==> src/rtl/sync_frame_controller_if.sv <==
// ============================================================================
// sync_frame_controller_if : byte-bus / payload-stream bundle for the frame sequencer
// Revision : 1.0
// ============================================================================
`default_nettype none

interface sync_frame_controller_if #(
   parameter int CNT_W = 16
);
   logic [7:0]       data;
   logic             det_flag;
   logic [7:0]       out_data;
   logic             out_valid;
   logic             out_first;
   logic             out_last;
   logic [7:0]       frame_len;
   logic             frame_done;
   logic             frame_ok;
   logic             busy;
   logic [CNT_W-1:0] ok_count;
   logic [CNT_W-1:0] err_count;

   // master: byte source / detector side and packet consumer
   modport master (
      output data, det_flag,
      input  out_data, out_valid, out_first, out_last,
      input  frame_len, frame_done, frame_ok, busy, ok_count, err_count
   );

   // slave: the frame controller itself
   modport slave (
      input  data, det_flag,
      output out_data, out_valid, out_first, out_last,
      output frame_len, frame_done, frame_ok, busy, ok_count, err_count
   );
endinterface

`default_nettype wire

==> src/rtl/sync_frame_controller.sv <==
// ============================================================================
// sync_frame_controller : length/payload/XOR-checksum framer behind the sync detector
// Optional statistics counters enabled by macro SYNC_FRAME_STATS_EN.
// Revision : 1.0
// ============================================================================
`default_nettype none

module sync_frame_controller #(
   parameter int MAX_LEN = 32,
   parameter int CNT_W   = 16
) (
   input  wire logic clk,
   input  wire logic nrst,
   sync_frame_controller_if.slave bus
);

   typedef enum logic [1:0] {
      HUNT    = 2'd0,
      PAYLOAD = 2'd1,
      CSUM    = 2'd2
   } state_t;

   state_t     state_q, state_d;
   logic [7:0] cnt_q, cnt_d;
   logic [7:0] xor_q, xor_d;
   logic [7:0] out_data_q, out_data_d;
   logic       out_valid_q, out_valid_d;
   logic       out_first_q, out_first_d;
   logic       out_last_q, out_last_d;
   logic [7:0] frame_len_q, frame_len_d;
   logic       frame_done_q, frame_done_d;
   logic       frame_ok_q, frame_ok_d;
   logic       busy_q, busy_d;
   logic       len_bad;
   logic       last_byte;

   assign len_bad   = (bus.data == 8'd0) || ({1'b0, bus.data} > 9'(MAX_LEN));
   assign last_byte = (cnt_q == frame_len_q - 8'd1);

   always_comb begin
      state_d      = state_q;
      cnt_d        = cnt_q;
      xor_d        = xor_q;
      out_data_d   = out_data_q;
      out_valid_d  = 1'b0;
      out_first_d  = 1'b0;
      out_last_d   = 1'b0;
      frame_len_d  = frame_len_q;
      frame_done_d = 1'b0;
      frame_ok_d   = frame_ok_q;
      case (state_q)
         HUNT: begin
            if (bus.det_flag) begin
               frame_len_d = bus.data;
               if (len_bad) begin
                  frame_done_d = 1'b1;
                  frame_ok_d   = 1'b0;
               end else begin
                  cnt_d   = 8'd0;
                  xor_d   = 8'd0;
                  state_d = PAYLOAD;
               end
            end
         end
         // det_flag is deliberately not looked at here: payload may contain the sync word
         PAYLOAD: begin
            out_data_d  = bus.data;
            out_valid_d = 1'b1;
            out_first_d = (cnt_q == 8'd0);
            out_last_d  = last_byte;
            xor_d       = xor_q ^ bus.data;
            cnt_d       = cnt_q + 8'd1;
            if (last_byte) begin
               state_d = CSUM;
            end
         end
         CSUM: begin
            frame_done_d = 1'b1;
            frame_ok_d   = (bus.data == xor_q);
            state_d      = HUNT;
         end
         default: state_d = HUNT;
      endcase
      busy_d = (state_d != HUNT);
   end

   always_ff @(posedge clk or negedge nrst) begin
      if (!nrst) begin
         state_q      <= HUNT;
         cnt_q        <= 8'd0;
         xor_q        <= 8'd0;
         out_data_q   <= 8'd0;
         out_valid_q  <= 1'b0;
         out_first_q  <= 1'b0;
         out_last_q   <= 1'b0;
         frame_len_q  <= 8'd0;
         frame_done_q <= 1'b0;
         frame_ok_q   <= 1'b0;
         busy_q       <= 1'b0;
      end else begin
         state_q      <= state_d;
         cnt_q        <= cnt_d;
         xor_q        <= xor_d;
         out_data_q   <= out_data_d;
         out_valid_q  <= out_valid_d;
         out_first_q  <= out_first_d;
         out_last_q   <= out_last_d;
         frame_len_q  <= frame_len_d;
         frame_done_q <= frame_done_d;
         frame_ok_q   <= frame_ok_d;
         busy_q       <= busy_d;
      end
   end

   assign bus.out_data   = out_data_q;
   assign bus.out_valid  = out_valid_q;
   assign bus.out_first  = out_first_q;
   assign bus.out_last   = out_last_q;
   assign bus.frame_len  = frame_len_q;
   assign bus.frame_done = frame_done_q;
   assign bus.frame_ok   = frame_ok_q;
   assign bus.busy       = busy_q;

`ifdef SYNC_FRAME_STATS_EN
   logic [CNT_W-1:0] ok_count_q, ok_count_d;
   logic [CNT_W-1:0] err_count_q, err_count_d;

   // Counters move with the registered frame_done, and stick at all-ones
   always_comb begin
      ok_count_d  = ok_count_q;
      err_count_d = err_count_q;
      if (frame_done_d && frame_ok_d && (ok_count_q != {CNT_W{1'b1}})) begin
         ok_count_d = ok_count_q + 1'b1;
      end
      if (frame_done_d && !frame_ok_d && (err_count_q != {CNT_W{1'b1}})) begin
         err_count_d = err_count_q + 1'b1;
      end
   end

   always_ff @(posedge clk or negedge nrst) begin
      if (!nrst) begin
         ok_count_q  <= '0;
         err_count_q <= '0;
      end else begin
         ok_count_q  <= ok_count_d;
         err_count_q <= err_count_d;
      end
   end

   assign bus.ok_count  = ok_count_q;
   assign bus.err_count = err_count_q;
`else
   assign bus.ok_count  = '0;
   assign bus.err_count = '0;
`endif

endmodule

`default_nettype wire

==> src/flat_wrapper.sv <==
// flat-port wrapper written by rule: the top's interface ports become plain ports
module sync_frame_controller_flat 
#(
   parameter int MAX_LEN = 32,
   parameter int CNT_W   = 16
)
  (clk, nrst, bus_data, bus_det_flag, bus_out_data, bus_out_valid, bus_out_first, bus_out_last, bus_frame_len, bus_frame_done, bus_frame_ok, bus_busy, bus_ok_count, bus_err_count);
  sync_frame_controller_if #(.CNT_W(CNT_W)) bus_i ();
  input  wire logic clk;
  input  wire logic nrst;
  input wire logic [$bits(bus_i.data)-1:0] bus_data;
  input wire logic [$bits(bus_i.det_flag)-1:0] bus_det_flag;
  output wire logic [$bits(bus_i.out_data)-1:0] bus_out_data;
  output wire logic [$bits(bus_i.out_valid)-1:0] bus_out_valid;
  output wire logic [$bits(bus_i.out_first)-1:0] bus_out_first;
  output wire logic [$bits(bus_i.out_last)-1:0] bus_out_last;
  output wire logic [$bits(bus_i.frame_len)-1:0] bus_frame_len;
  output wire logic [$bits(bus_i.frame_done)-1:0] bus_frame_done;
  output wire logic [$bits(bus_i.frame_ok)-1:0] bus_frame_ok;
  output wire logic [$bits(bus_i.busy)-1:0] bus_busy;
  output wire logic [$bits(bus_i.ok_count)-1:0] bus_ok_count;
  output wire logic [$bits(bus_i.err_count)-1:0] bus_err_count;
  assign bus_i.data = bus_data;
  assign bus_i.det_flag = bus_det_flag;
  assign bus_out_data = bus_i.out_data;
  assign bus_out_valid = bus_i.out_valid;
  assign bus_out_first = bus_i.out_first;
  assign bus_out_last = bus_i.out_last;
  assign bus_frame_len = bus_i.frame_len;
  assign bus_frame_done = bus_i.frame_done;
  assign bus_frame_ok = bus_i.frame_ok;
  assign bus_busy = bus_i.busy;
  assign bus_ok_count = bus_i.ok_count;
  assign bus_err_count = bus_i.err_count;
  sync_frame_controller #(.MAX_LEN(MAX_LEN), .CNT_W(CNT_W)) u_core (.clk(clk), .nrst(nrst), .bus(bus_i));
endmodule
==> config.mk <==
export PLATFORM = ihp-sg13g2
export DESIGN_NAME = sync_frame_controller_flat
export DESIGN_NICKNAME = d
export VERILOG_FILES = /design/src/rtl/sync_frame_controller_if.sv /design/src/rtl/sync_frame_controller.sv /design/src/flat_wrapper.sv
export SDC_FILE = /design/constraint.sdc
export NUM_CORES = 1
export LEC_CHECK = 0
export ABC_AREA = 0
export BUFFER_PORTS_ARGS = -buffer_cell sg13g2_buf_1
export CAP_MARGIN = 15
export CORE_ASPECT_RATIO = 1.75
export CORE_MARGIN = 20
export CORE_UTILIZATION = 40
export CTS_CLUSTER_SIZE = 8
export DETAILED_ROUTE_END_ITERATION = 7
export PLACE_DENSITY = 0.75
export SYNTH_ARGS = -nofsm -noshare
export SYNTH_HDL_FRONTEND = slang
export SYNTH_SLANG_ARGS = --single-unit
==> constraint.sdc <==
create_clock -name clk -period 2.4 [get_ports clk]
set_input_delay 0 -clock clk [delete_from_list [all_inputs] [get_ports clk]]
set_output_delay 0 -clock clk [all_outputs]
set_load 0.02 [all_outputs]
==> metrics.md, run 1 <==
| Metric | Value |
|---|---|
| Status | finished clean |
| Setup crit end | u_core.cnt_q[0]$_DFFE_PN0P_ |
| TritonCTS clock tree | built |
| Delay-heaviest family, CP | simple AND/OR/NAND/NOR gates |
| DR WL Metal3 | 2888 um |
| Worst Hold Class | input pin to flip-flop |
| Share of layout cells above drive strength 1 | 0.04947 |
| Metal2 WL | 4467 um |
| # rows | 34 |
| Finished Core Util | 0.4508 |
| Cells along the critical path | nand2b_1 > nor4_1 > mux2_2 > buf_1 > nor2_1 > mux2_1 |
| Clk sinks | 39 |
| CP max FO | 8 |
| Dominant synthesized flop cell | dfrbpq_1 |
| Setup_tns | 0 ns |
| Hold slack | 0.02692 ns |
| Well Taps | 0 |
| Fin. Hold Viols | 0 |
| All-layer global routing usage | 0.05591 |
| Remaining antenna violation count | 0 |
| Post-synth top area cell | dfrbpq_1 |
| Antenna Cells | 0 |
| Synth Area per Inst | 16.78 um2 |
| Final setup vio count | 0 |
| Worst Tran Pin Value | 0.2457 ns |
| Vias | 1,657 |
| Initial antenna violation count | 0 |
| Die span in y | 171.6 um |
| Total gr overflow | 0 |
| First-pass GRT wire length | 11,710 um |
| YS warnings | 1 |
| Register area share after synthesis | 0.4824 |
| Area share of and/or/nand/nor cells after synthesis | 0.1736 |
| Count leader, synth | dfrbpq_1 |
| Crit. End Element | flip-flop |
| DRC viols | 0 |
| Worst Setup Slack, final | 1.035 ns |
| Setup Skew | 0.006217 ns |
| Final GP Congestion | 0.5343 |
| Reg2Reg Depth | 6 |
| Drt first-iter violations | 154 |
| Complex-gate fraction of the synthesized area | 0.07420 |
| Core Region | 9624 um2 |
| Max-cap violations | 0 |
| Post-synth top cells | dfrbpq_1 (39), buf_1 (36), mux2_1 (25) |
| Reg clk slew, reported paths | 0.04 ns |
| Worst endpoint data arrival time | 1.47 ns |
| Dpl hpwl | 6066 um |
| Critical register-to-register path startpoint | u_core.bus.out_last$_DFF_PN0_ |
| Synthesized flop and latch total | 39 |
| Hold buffer count at cts | 0 |
| Slew Limit Headroom | 0.9020 |
| Die width | 115.2 um |
| Nets | 295 |
| Pwr Density | 592.8 nW/um2 |
| Post-synth cell types | 34 |
| CP Buf/Inv Count | 1 |
| Metal4 wire len | 254 um |
| RSZ-0062 raised after global routing | false |
| Leakage power | 347.1 nW |
| H-tree depth | 3 |
| Synth Cell Area | 3961 um2 |
| Final worst path period share | 0.5686 |
| CTS root buffer | buf_4 |
| CP startpoint | u_core.bus.out_last$_DFF_PN0_ |
| WP data required | 2.50 ns |
| Post-route cell area | 4338 um2 |
| I/O pin count | 65 |
| Pins Over Slew Limit | 0 |
| Synth top area share | 0.4824 |
| Largest net degree at the start of global routing | 9 |
| Worst-Skew Late Latency | 0.22 ns |
| Max IR drop VDD | 4.001 mV |
| CTS max path bufs | 2 |
| Reg2Reg Setup Slack | 1.04 ns |
| Fmax | 732.8 MHz |
| Worst path slowest cell | mux2_2 |
| Post_cts resized | 0 |
| Buffers on Ports | 32 |
| Num CTS Buffers | 9 |
| Wirelength, routed | 7624 um |
| Setup Buffers After CTS | 0 |
| XOR/XNOR Fraction of Synth Area | 0.04764 |
| Mapped Cells | 236 |
| Max incr delay on CP | 0.23 ns |
| Critical path class | flip-flop to flip-flop |
| Placed Area | 4202 um2 |
| Vias per cell | 5.855 |
| Max-fanout violation count | 0 |
| Mux contribution to synthesized area | 0.1196 |
| Post-route minimum period | 1.365 ns |
| Area grow syn2layout | 9.528% |
| Critical path depth | 6 |
| RR Endpoint | u_core.cnt_q[0]$_DFFE_PN0P_ |
| Area contributors post-synth | dfrbpq_1 (48%), mux2_1 (11%), buf_1 (6.6%) |
| Fillers | 590 |
| Die area | 19,780 um2 |
| Number of global-route vias before repair | 1,743 |
| Avg WL per Cell | 26.94 um |
| Drt pass-1 iters | 4 |
| Crit start category | flip-flop |
| Largest family of logic cells by synthesized area | simple AND/OR/NAND/NOR gates |
| Dpl ws | 1.050 ns |
| Initial core utilization | 0.4116 |
## through the flow
step,instances,power [mW]
5_1_grt,283,2.717
2_1_floorplan,267,2.053
6_report,283,2.572
3_5_place_dp,273,2.298
4_1_cts,283,2.580
3_3_place_gp,273,2.269
## layout by cell type, fill, tap and decap left out, drive strengths merged
cell type and instances:
a21o 3, a21oi 7, a22oi 1, and2 1, and3 2, and4 1
buf 55, dfrbpq 39, inv 15, mux2 26, nand2 9, nand2b 6
nand3 8, nand3b 4, nand4 3, nor2 13, nor2b 5, nor3 7
nor4 8, o21ai 20, or2 3, or3 1, or4 1, tielo 32
xnor2 5, xor2 8
## worst min path at each step
| stage | startpoint | to | slack, ns | cells past startpoint |
|---|---|---|---|---|
| 6_report | bus_det_flag | u_core.bus.frame_done$_DFF_PN0_ | 0.03 | 3 |
| 5_1_grt | bus_det_flag | u_core.bus.frame_done$_DFF_PN0_ | 0.02 | 3 |
| 4_1_cts | bus_det_flag | u_core.bus.frame_done$_DFF_PN0_ | 0.01 | 3 |
| 3_5_place_dp | bus_det_flag | u_core.bus.frame_done$_DFF_PN0_ | 0.25 | 3 |
| 3_3_place_gp | bus_data[0] | u_core.bus.frame_len[0]$_DFFE_PN0P_ | 0.25 | 3 |
| 2_1_floorplan | nrst | u_core.bus.busy$_DFF_PN0_ | 0.1 | 0 |
## metal layers
layer / vias up / GRT usage / part of all wire
Metal4: 8 / 0.003754 / 0.033
Metal3: 40 / 0.07537 / 0.38
Metal5: - / 0 / 0.0017
Metal2: 737 / 0.1582 / 0.59
Metal1: 872 / - / -
## final cells by class
class / instances / area, um2 / share of cell area
clock buffer: 9 / 130.6 / 0.03011
sequential: 39 / 1911 / 0.4404
inverter: 14 / 81.65 / 0.01882
multi-input combinational: 142 / 1644 / 0.3789
tie: 32 / 232.2 / 0.05353
clock inverter: 1 / 5.443 / 0.001255
timing repair buffer: 46 / 333.9 / 0.07696
## power by group
group	switching [mW]	internal, mW	total, mW
Clock	0.144	0.139	0.283
Combinational	0.481	0.375	0.856
Sequential	0.164	1.27	1.43
## worst min-delay path: stages
cell and delay, ns:
buf_1 0.06, o21ai_1 0.09, a21oi_1 0.05
## kinds of logic after synthesis
| group | count (synthesis) |
|---|---|
| other | 1 |
| DFF | 39 |
| and+or+nand+nor | 72 |
| xor gates and xnor gates | 13 |
| muxes | 26 |
| AOI/OAI and AO/OA | 31 |
| buffers and inverters | 54 |
## flip-flops by register name, summed over array words and instances, names as in the netlist
name,cells
u_core.bus.busy,1
u_core.bus.frame_done,1
u_core.bus.frame_len,8
u_core.bus.frame_ok,1
u_core.bus.out_data,8
u_core.bus.out_first,1
u_core.bus.out_last,1
u_core.bus.out_valid,1
u_core.cnt_q,8
u_core.state_q,1
u_core.xor_q,8
Note: power is estimated with default switching activity, not from simulation.
==> inputs of run 2 (changes only) <==
Settings changed: ABC_AREA 0 to 1.
Clock period 2.4 ns to 1.4 ns, I/O delays scaled along.
==> run 2 against run 1 <==
Net effect:
- first-iteration DRC count down 52%
- global-route usage down 0.24 points
- critical path depth is 4 higher
- die area is 3.2% lower
- critical endpoint unchanged
- largest cell class unchanged
==> metrics.md, run 2 <==
| Metric | Value |
|---|---|
| Drt first-iter violations | 74 |
| Post-synth top cells | nand2_1 (47), dfrbpq_1 (39), buf_1 (35) |
| Die width | 113.5 um |
| Critical path class | input pin to flip-flop |
| H-tree depth | 3 |
| Hold slack | 0.01835 ns |
| Crit. End Element | flip-flop |
| Dpl ws | 0.2047 ns |
| Clk sinks | 39 |
| Synth Cell Area | 3785 um2 |
| Worst Tran Pin Value | 0.2360 ns |
| Num CTS Buffers | 9 |
| DRC viols | 0 |
| Tot Pwr | 2.430 mW |
| RSZ-0062 raised after global routing | false |
| Vias | 1,633 |
| Placed Area | 4037 um2 |
| Area contributors post-synth | dfrbpq_1 (50%), nand2_1 (9.0%), buf_1 (6.7%) |
| Post_cts resized | 0 |
| Worst Setup Slack, final | 0.1948 ns |
| Finished Core Util | 0.4621 |
| Pins Over Slew Limit | 0 |
| Worst endpoint data arrival time | 1.30 ns |
| Die span in y | 168.7 um |
| All-layer global routing usage | 0.05348 |
| Crit start category | input pin |
| Worst-Skew Late Latency | 0.22 ns |
| Dominant synthesized flop cell | dfrbpq_1 |
| Pwr Density | 577.7 nW/um2 |
| Status | finished clean |
| Avg WL per Cell | 22.01 um |
| Max IR drop VDD | 7.419 mV |
| Die area | 19,150 um2 |
| Post-synth cell types | 24 |
| Area grow syn2layout | 11.12% |
| Core Region | 9101 um2 |
| Fmax | 829.7 MHz |
| Setup_tns | 0 ns |
| Synthesized flop and latch total | 39 |
| Initial antenna violation count | 0 |
| Fillers | 579 |
| First-pass GRT wire length | 10,890 um |
| Antenna Cells | 0 |
| Wirelength, routed | 6954 um |
| Mapped Cells | 265 |
| Number of global-route vias before repair | 1,663 |
| Synth top area share | 0.5048 |
| Filler-free cell count of the finished design | 316 |
| Metal4 wire len | 134 um |
| Commonest cells after routing, fill and taps aside | nand2_1 (47), buf_1 (44), dfrbpq_1 (39) |
| Final setup vio count | 0 |
| Setup Skew | 0.004202 ns |
| Commonest non-fill, non-tap cell in the layout | nand2_1 |
| Count leader, synth | nand2_1 |
| Share of layout cells above drive strength 1 | 0.06329 |
| CTS root buffer | buf_4 |
| Synth Area per Inst | 14.28 um2 |
| Nets | 328 |
| Leakage power | 315.3 nW |
| Final GP Congestion | 0.5142 |
| Post-route minimum period | 1.205 ns |
| CTS max path bufs | 2 |
| Well Taps | 0 |
| Fin. Hold Viols | 0 |
| Initial core utilization | 0.4159 |
| Dpl hpwl | 5797 um |
| I/O pin count | 65 |
| YS warnings | 1 |
| Post-synth top area cell | dfrbpq_1 |
| Slew Limit Headroom | 0.9059 |
| Reg clk slew, reported paths | 0.04 ns |
| Post-route cell area | 4206 um2 |
| Worst Hold Class | input pin to flip-flop |
| Highest metal used | Metal4 |
| CP max FO | 6 |
| WP data required | 1.50 ns |
| Drt pass-1 iters | 4 |
| Buffers on Ports | 32 |
| Register area share after synthesis | 0.5048 |
| Remaining antenna violation count | 0 |
| Max-fanout violation count | 0 |
| TritonCTS clock tree | built |
| Total gr overflow | 0 |
| Final worst path period share | 0.8609 |
| DR WL Metal3 | 2570 um |
| Largest net degree at the start of global routing | 9 |
| Metal2 WL | 4249 um |
| Max-cap violations | 0 |
| Vias per cell | 5.168 |
| Placed instance count | 304 |
| # rows | 33 |
[run 2: cell count changes after synthesis, sizes merged, moves of 4 or more]
| cell | change |
|---|---|
| nand2 | +42 |
| mux2 | -26 |
| inv | +21 |
| nor2 | +13 |
| a21oi | +7 |
| nor4 | -5 |
| nor2b | -4 |
[run 2: cells by family after synthesis]
group / count (synthesis) / share of synthesized area
other cells: 1 / 0.001918
compound gates: 37 / 0.08869
simple gates: 103 / 0.2244
buf+inv: 72 / 0.1304
xor+xnor: 13 / 0.04986
flops: 39 / 0.5048
[run 2: worst max-delay path, cell delays in order]
cell,delay (ns)
dlygate4sd3_1,0.36
buf_1,0.10
nor2_1,0.07
nand3_1,0.11
xnor2_1,0.13
nor3_2,0.11
nand2_1,0.10
nand2_2,0.09
buf_1,0.14
a21oi_1,0.09
[run 2: final timing paths]
check                      cells after the start                                 end  slack, ns                           startpoint
setup / recovery                              10         u_core.cnt_q[0]$_DFFE_PN0P_       0.19                          bus_data[1]
hold / removal                                 3  u_core.bus.out_data[3]$_DFFE_PN0P_       0.02                          bus_data[3]
setup reg to reg                              10         u_core.state_q[0]$_DFF_PN0_       0.22  u_core.bus.frame_len[1]$_DFFE_PN0P_
hold reg to reg                                2     u_core.bus.frame_ok$_DFFE_PN0P_       0.30      u_core.bus.frame_ok$_DFFE_PN0P_
max in group asynchronous                      3  u_core.bus.out_data[6]$_DFFE_PN0P_       0.85                                 nrst
min in group asynchronous                      1         u_core.cnt_q[3]$_DFFE_PN0P_       0.09                                 nrst
[run 2: final cells by class]
type	count	area, um2	share of cell area
Clock buffer	9	130.6	0.03106
Clock inverter	1	5.443	0.001294
Inverter	35	192.3	0.04573
Multi-Input combinational cell	153	1373	0.3266
Sequential cell	39	1911	0.4543
Tie cell	32	232.2	0.05522
Timing Repair Buffer	47	361.1	0.08585
[run 2: layer usage]
metal,GRT usage,up-vias
Metal5,0,-
Metal2,0.1510,708
Metal1,-,899
Metal3,0.07183,26
Metal4,0,0
[run 2: power by group]
part | total [mW] | internal [mW] | switching (mW)
registers | 1.69 | 1.64 | 0.0489
logic | 0.270 | 0.0958 | 0.174
clock network | 0.471 | 0.237 | 0.234
[run 2: repair_timing]
action	4_1_cts	5_1_grt
hold buffers	2	0
setup buffers	0	0
hold endpoints to repair	2	0
==> inputs of run 3 (changes only) <==
Clock period 1.4 ns to 1.25 ns, I/O delays scaled along.
==> run 3 against run 2 <==
Net effect:
- final cell count up 2.2%
- sequential share of layout area fell by 0.84 points
- count of clock-buffer cells in the layout did not move
- core utilization grew 0.96 points
- global-route usage grew 0.054 points
- register-to-register slack got worse by 0.13 ns
- critical path depth unchanged
- worst setup slack worse by 0.10 ns
- combinational power up 13%
- sequential power increased by 12%
- critical path type is now flip-flop to flip-flop
==> metrics.md, run 3 (synthesis gave the netlist of run 2 again) <==
| Metric | Value |
|---|---|
| Worst Hold Class | input pin to flip-flop |
| Vias | 1,658 |
| RSZ-0062 raised after global routing | true |
| Final GP Congestion | 0.5134 |
| Die area | 19,150 um2 |
| First-pass GRT wire length | 10,960 um |
| Total gr overflow | 0 |
| CTS max path bufs | 2 |
| Commonest cells after routing, fill and taps aside | nand2_1 (46), buf_1 (45), dfrbpq_1 (37) |
| Placed instance count | 308 |
| Vias per cell | 5.133 |
| Initial core utilization | 0.4159 |
| DR WL Metal3 | 2634 um |
| Die span in y | 168.7 um |
| Crit start category | flip-flop |
| CP max FO | 5 |
| Max IR drop VDD | 7.899 mV |
| Num CTS Buffers | 9 |
| Buffers on Ports | 32 |
| Clk sinks | 39 |
| Largest net degree at the start of global routing | 9 |
| Slew Limit Headroom | 0.9087 |
| Worst-Skew Late Latency | 0.22 ns |
| Area grow syn2layout | 13.42% |
| Crit. End Element | flip-flop |
| CTS root buffer | buf_4 |
| All-layer global routing usage | 0.05402 |
| Filler-free cell count of the finished design | 323 |
| Dpl hpwl | 5836 um |
| Status | finished clean |
| Pins Over Slew Limit | 0 |
| Worst Tran Pin Value | 0.2289 ns |
| H-tree depth | 3 |
| Critical path class | flip-flop to flip-flop |
| Pwr Density | 637.6 nW/um2 |
| Final worst path period share | 0.9268 |
| Initial antenna violation count | 0 |
| Max-fanout violation count | 0 |
| Final setup vio count | 0 |
| Reg clk slew, reported paths | 0.04 ns |
| Max-cap violations | 0 |
| # rows | 33 |
| Share of layout cells above drive strength 1 | 0.09288 |
| Post-route minimum period | 1.158 ns |
| Hold slack | 0.007999 ns |
| Metal4 wire len | 93 um |
| Avg WL per Cell | 22.00 um |
| Metal2 WL | 4378 um |
| Number of global-route vias before repair | 1,651 |
| TritonCTS clock tree | built |
| DRC viols | 0 |
| Fmax | 863.2 MHz |
| Fin. Hold Viols | 0 |
| Well Taps | 0 |
| Nets | 335 |
| Drt first-iter violations | 82 |
| Commonest non-fill, non-tap cell in the layout | nand2_1 |
| Worst endpoint data arrival time | 1.27 ns |
| Die width | 113.5 um |
| Antenna Cells | 0 |
| I/O pin count | 65 |
| Wirelength, routed | 7106 um |
| Setup Skew | 0.003840 ns |
| WP data required | 1.37 ns |
| Leakage power | 312.5 nW |
| Core Region | 9101 um2 |
| Drt pass-1 iters | 4 |
| Remaining antenna violation count | 0 |
[run 3: power by group]
group | switching [mW] | internal [mW]
Combinational | 0.195 | 0.111
Clock | 0.272 | 0.266
Sequential | 0.0565 | 1.84
Total | 0.524 | 2.21
[run 3: what timing repair did]
item	4_1_cts	5_1_grt
resized for setup	0	6
endpoints found under the hold margin	1	2
endpoints found under the setup margin	0	12
setup buffers	0	3
hold buffers	1	1
[run 3: critical path: stages (launching register included)]
cell      delay, ns
dfrbpq_2       0.21
nor2_2         0.09
nand3_1        0.18
nor2_2         0.13
nand3b_1       0.12
nand2_1        0.06
nor2_1         0.04
nor2_2         0.07
nand2_2        0.07
nand2_2        0.04
nand2_2        0.03
[run 3: cell type report]
type | count | area [um2]
clock buffers | 9 | 130.6
fillers | 569 | 4808
repair buffers | 54 | 437.3
flip-flops and latches | 39 | 1914
clock inverters | 1 | 5.443
tie cells | 32 | 232.2
inverters | 35 | 192.3
multi-input cells | 153 | 1381
[run 3: layer usage]
metal | global-route usage | part of all wire
Metal2 | 0.1510 | 0.62
Metal3 | 0.07375 | 0.37
Metal4 | 0 | 0.013
Metal5 | 0 | 0
[run 3: per-stage QoR]
stage	cell area [um2]	power, mW	setup TNS [ns]	worst slack (ns)	utilization
4_1_cts	4238	2.737	0	0.03157	0.4657
3_3_place_gp	4086	2.191	0	0.09242	0.4490
3_5_place_dp	4086	2.207	0	0.05989	0.4490
5_1_grt	4293	2.831	-0.01382	-0.01382	0.4717
2_1_floorplan	4010	2.132	0	0.1947	-
6_report	4293	2.737	0	0.09152	0.4717
[run 3: path summary, 6_finish.rpt]
| kind | from | to | slack, ns | cells past startpoint |
|---|---|---|---|---|
| max in group asynchronous | nrst | u_core.bus.frame_len[5]$_DFFE_PN0P_ | 0.83 | 3 |
| min in group asynchronous | nrst | u_core.bus.frame_len[1]$_DFFE_PN0P_ | 0.13 | 1 |
| worst max-delay path | u_core.bus.frame_len[1]$_DFFE_PN0P_ | u_core.state_q[0]$_DFF_PN0_ | 0.09 | 10 |
| worst max register to register | u_core.bus.frame_len[1]$_DFFE_PN0P_ | u_core.state_q[0]$_DFF_PN0_ | 0.09 | 10 |
| worst min register to register | u_core.bus.out_data[2]$_DFFE_PN0P_ | u_core.bus.out_data[2]$_DFFE_PN0P_ | 0.31 | 2 |
| worst min-delay path | bus_data[3] | u_core.bus.out_data[3]$_DFFE_PN0P_ | 0.008 | 3 |
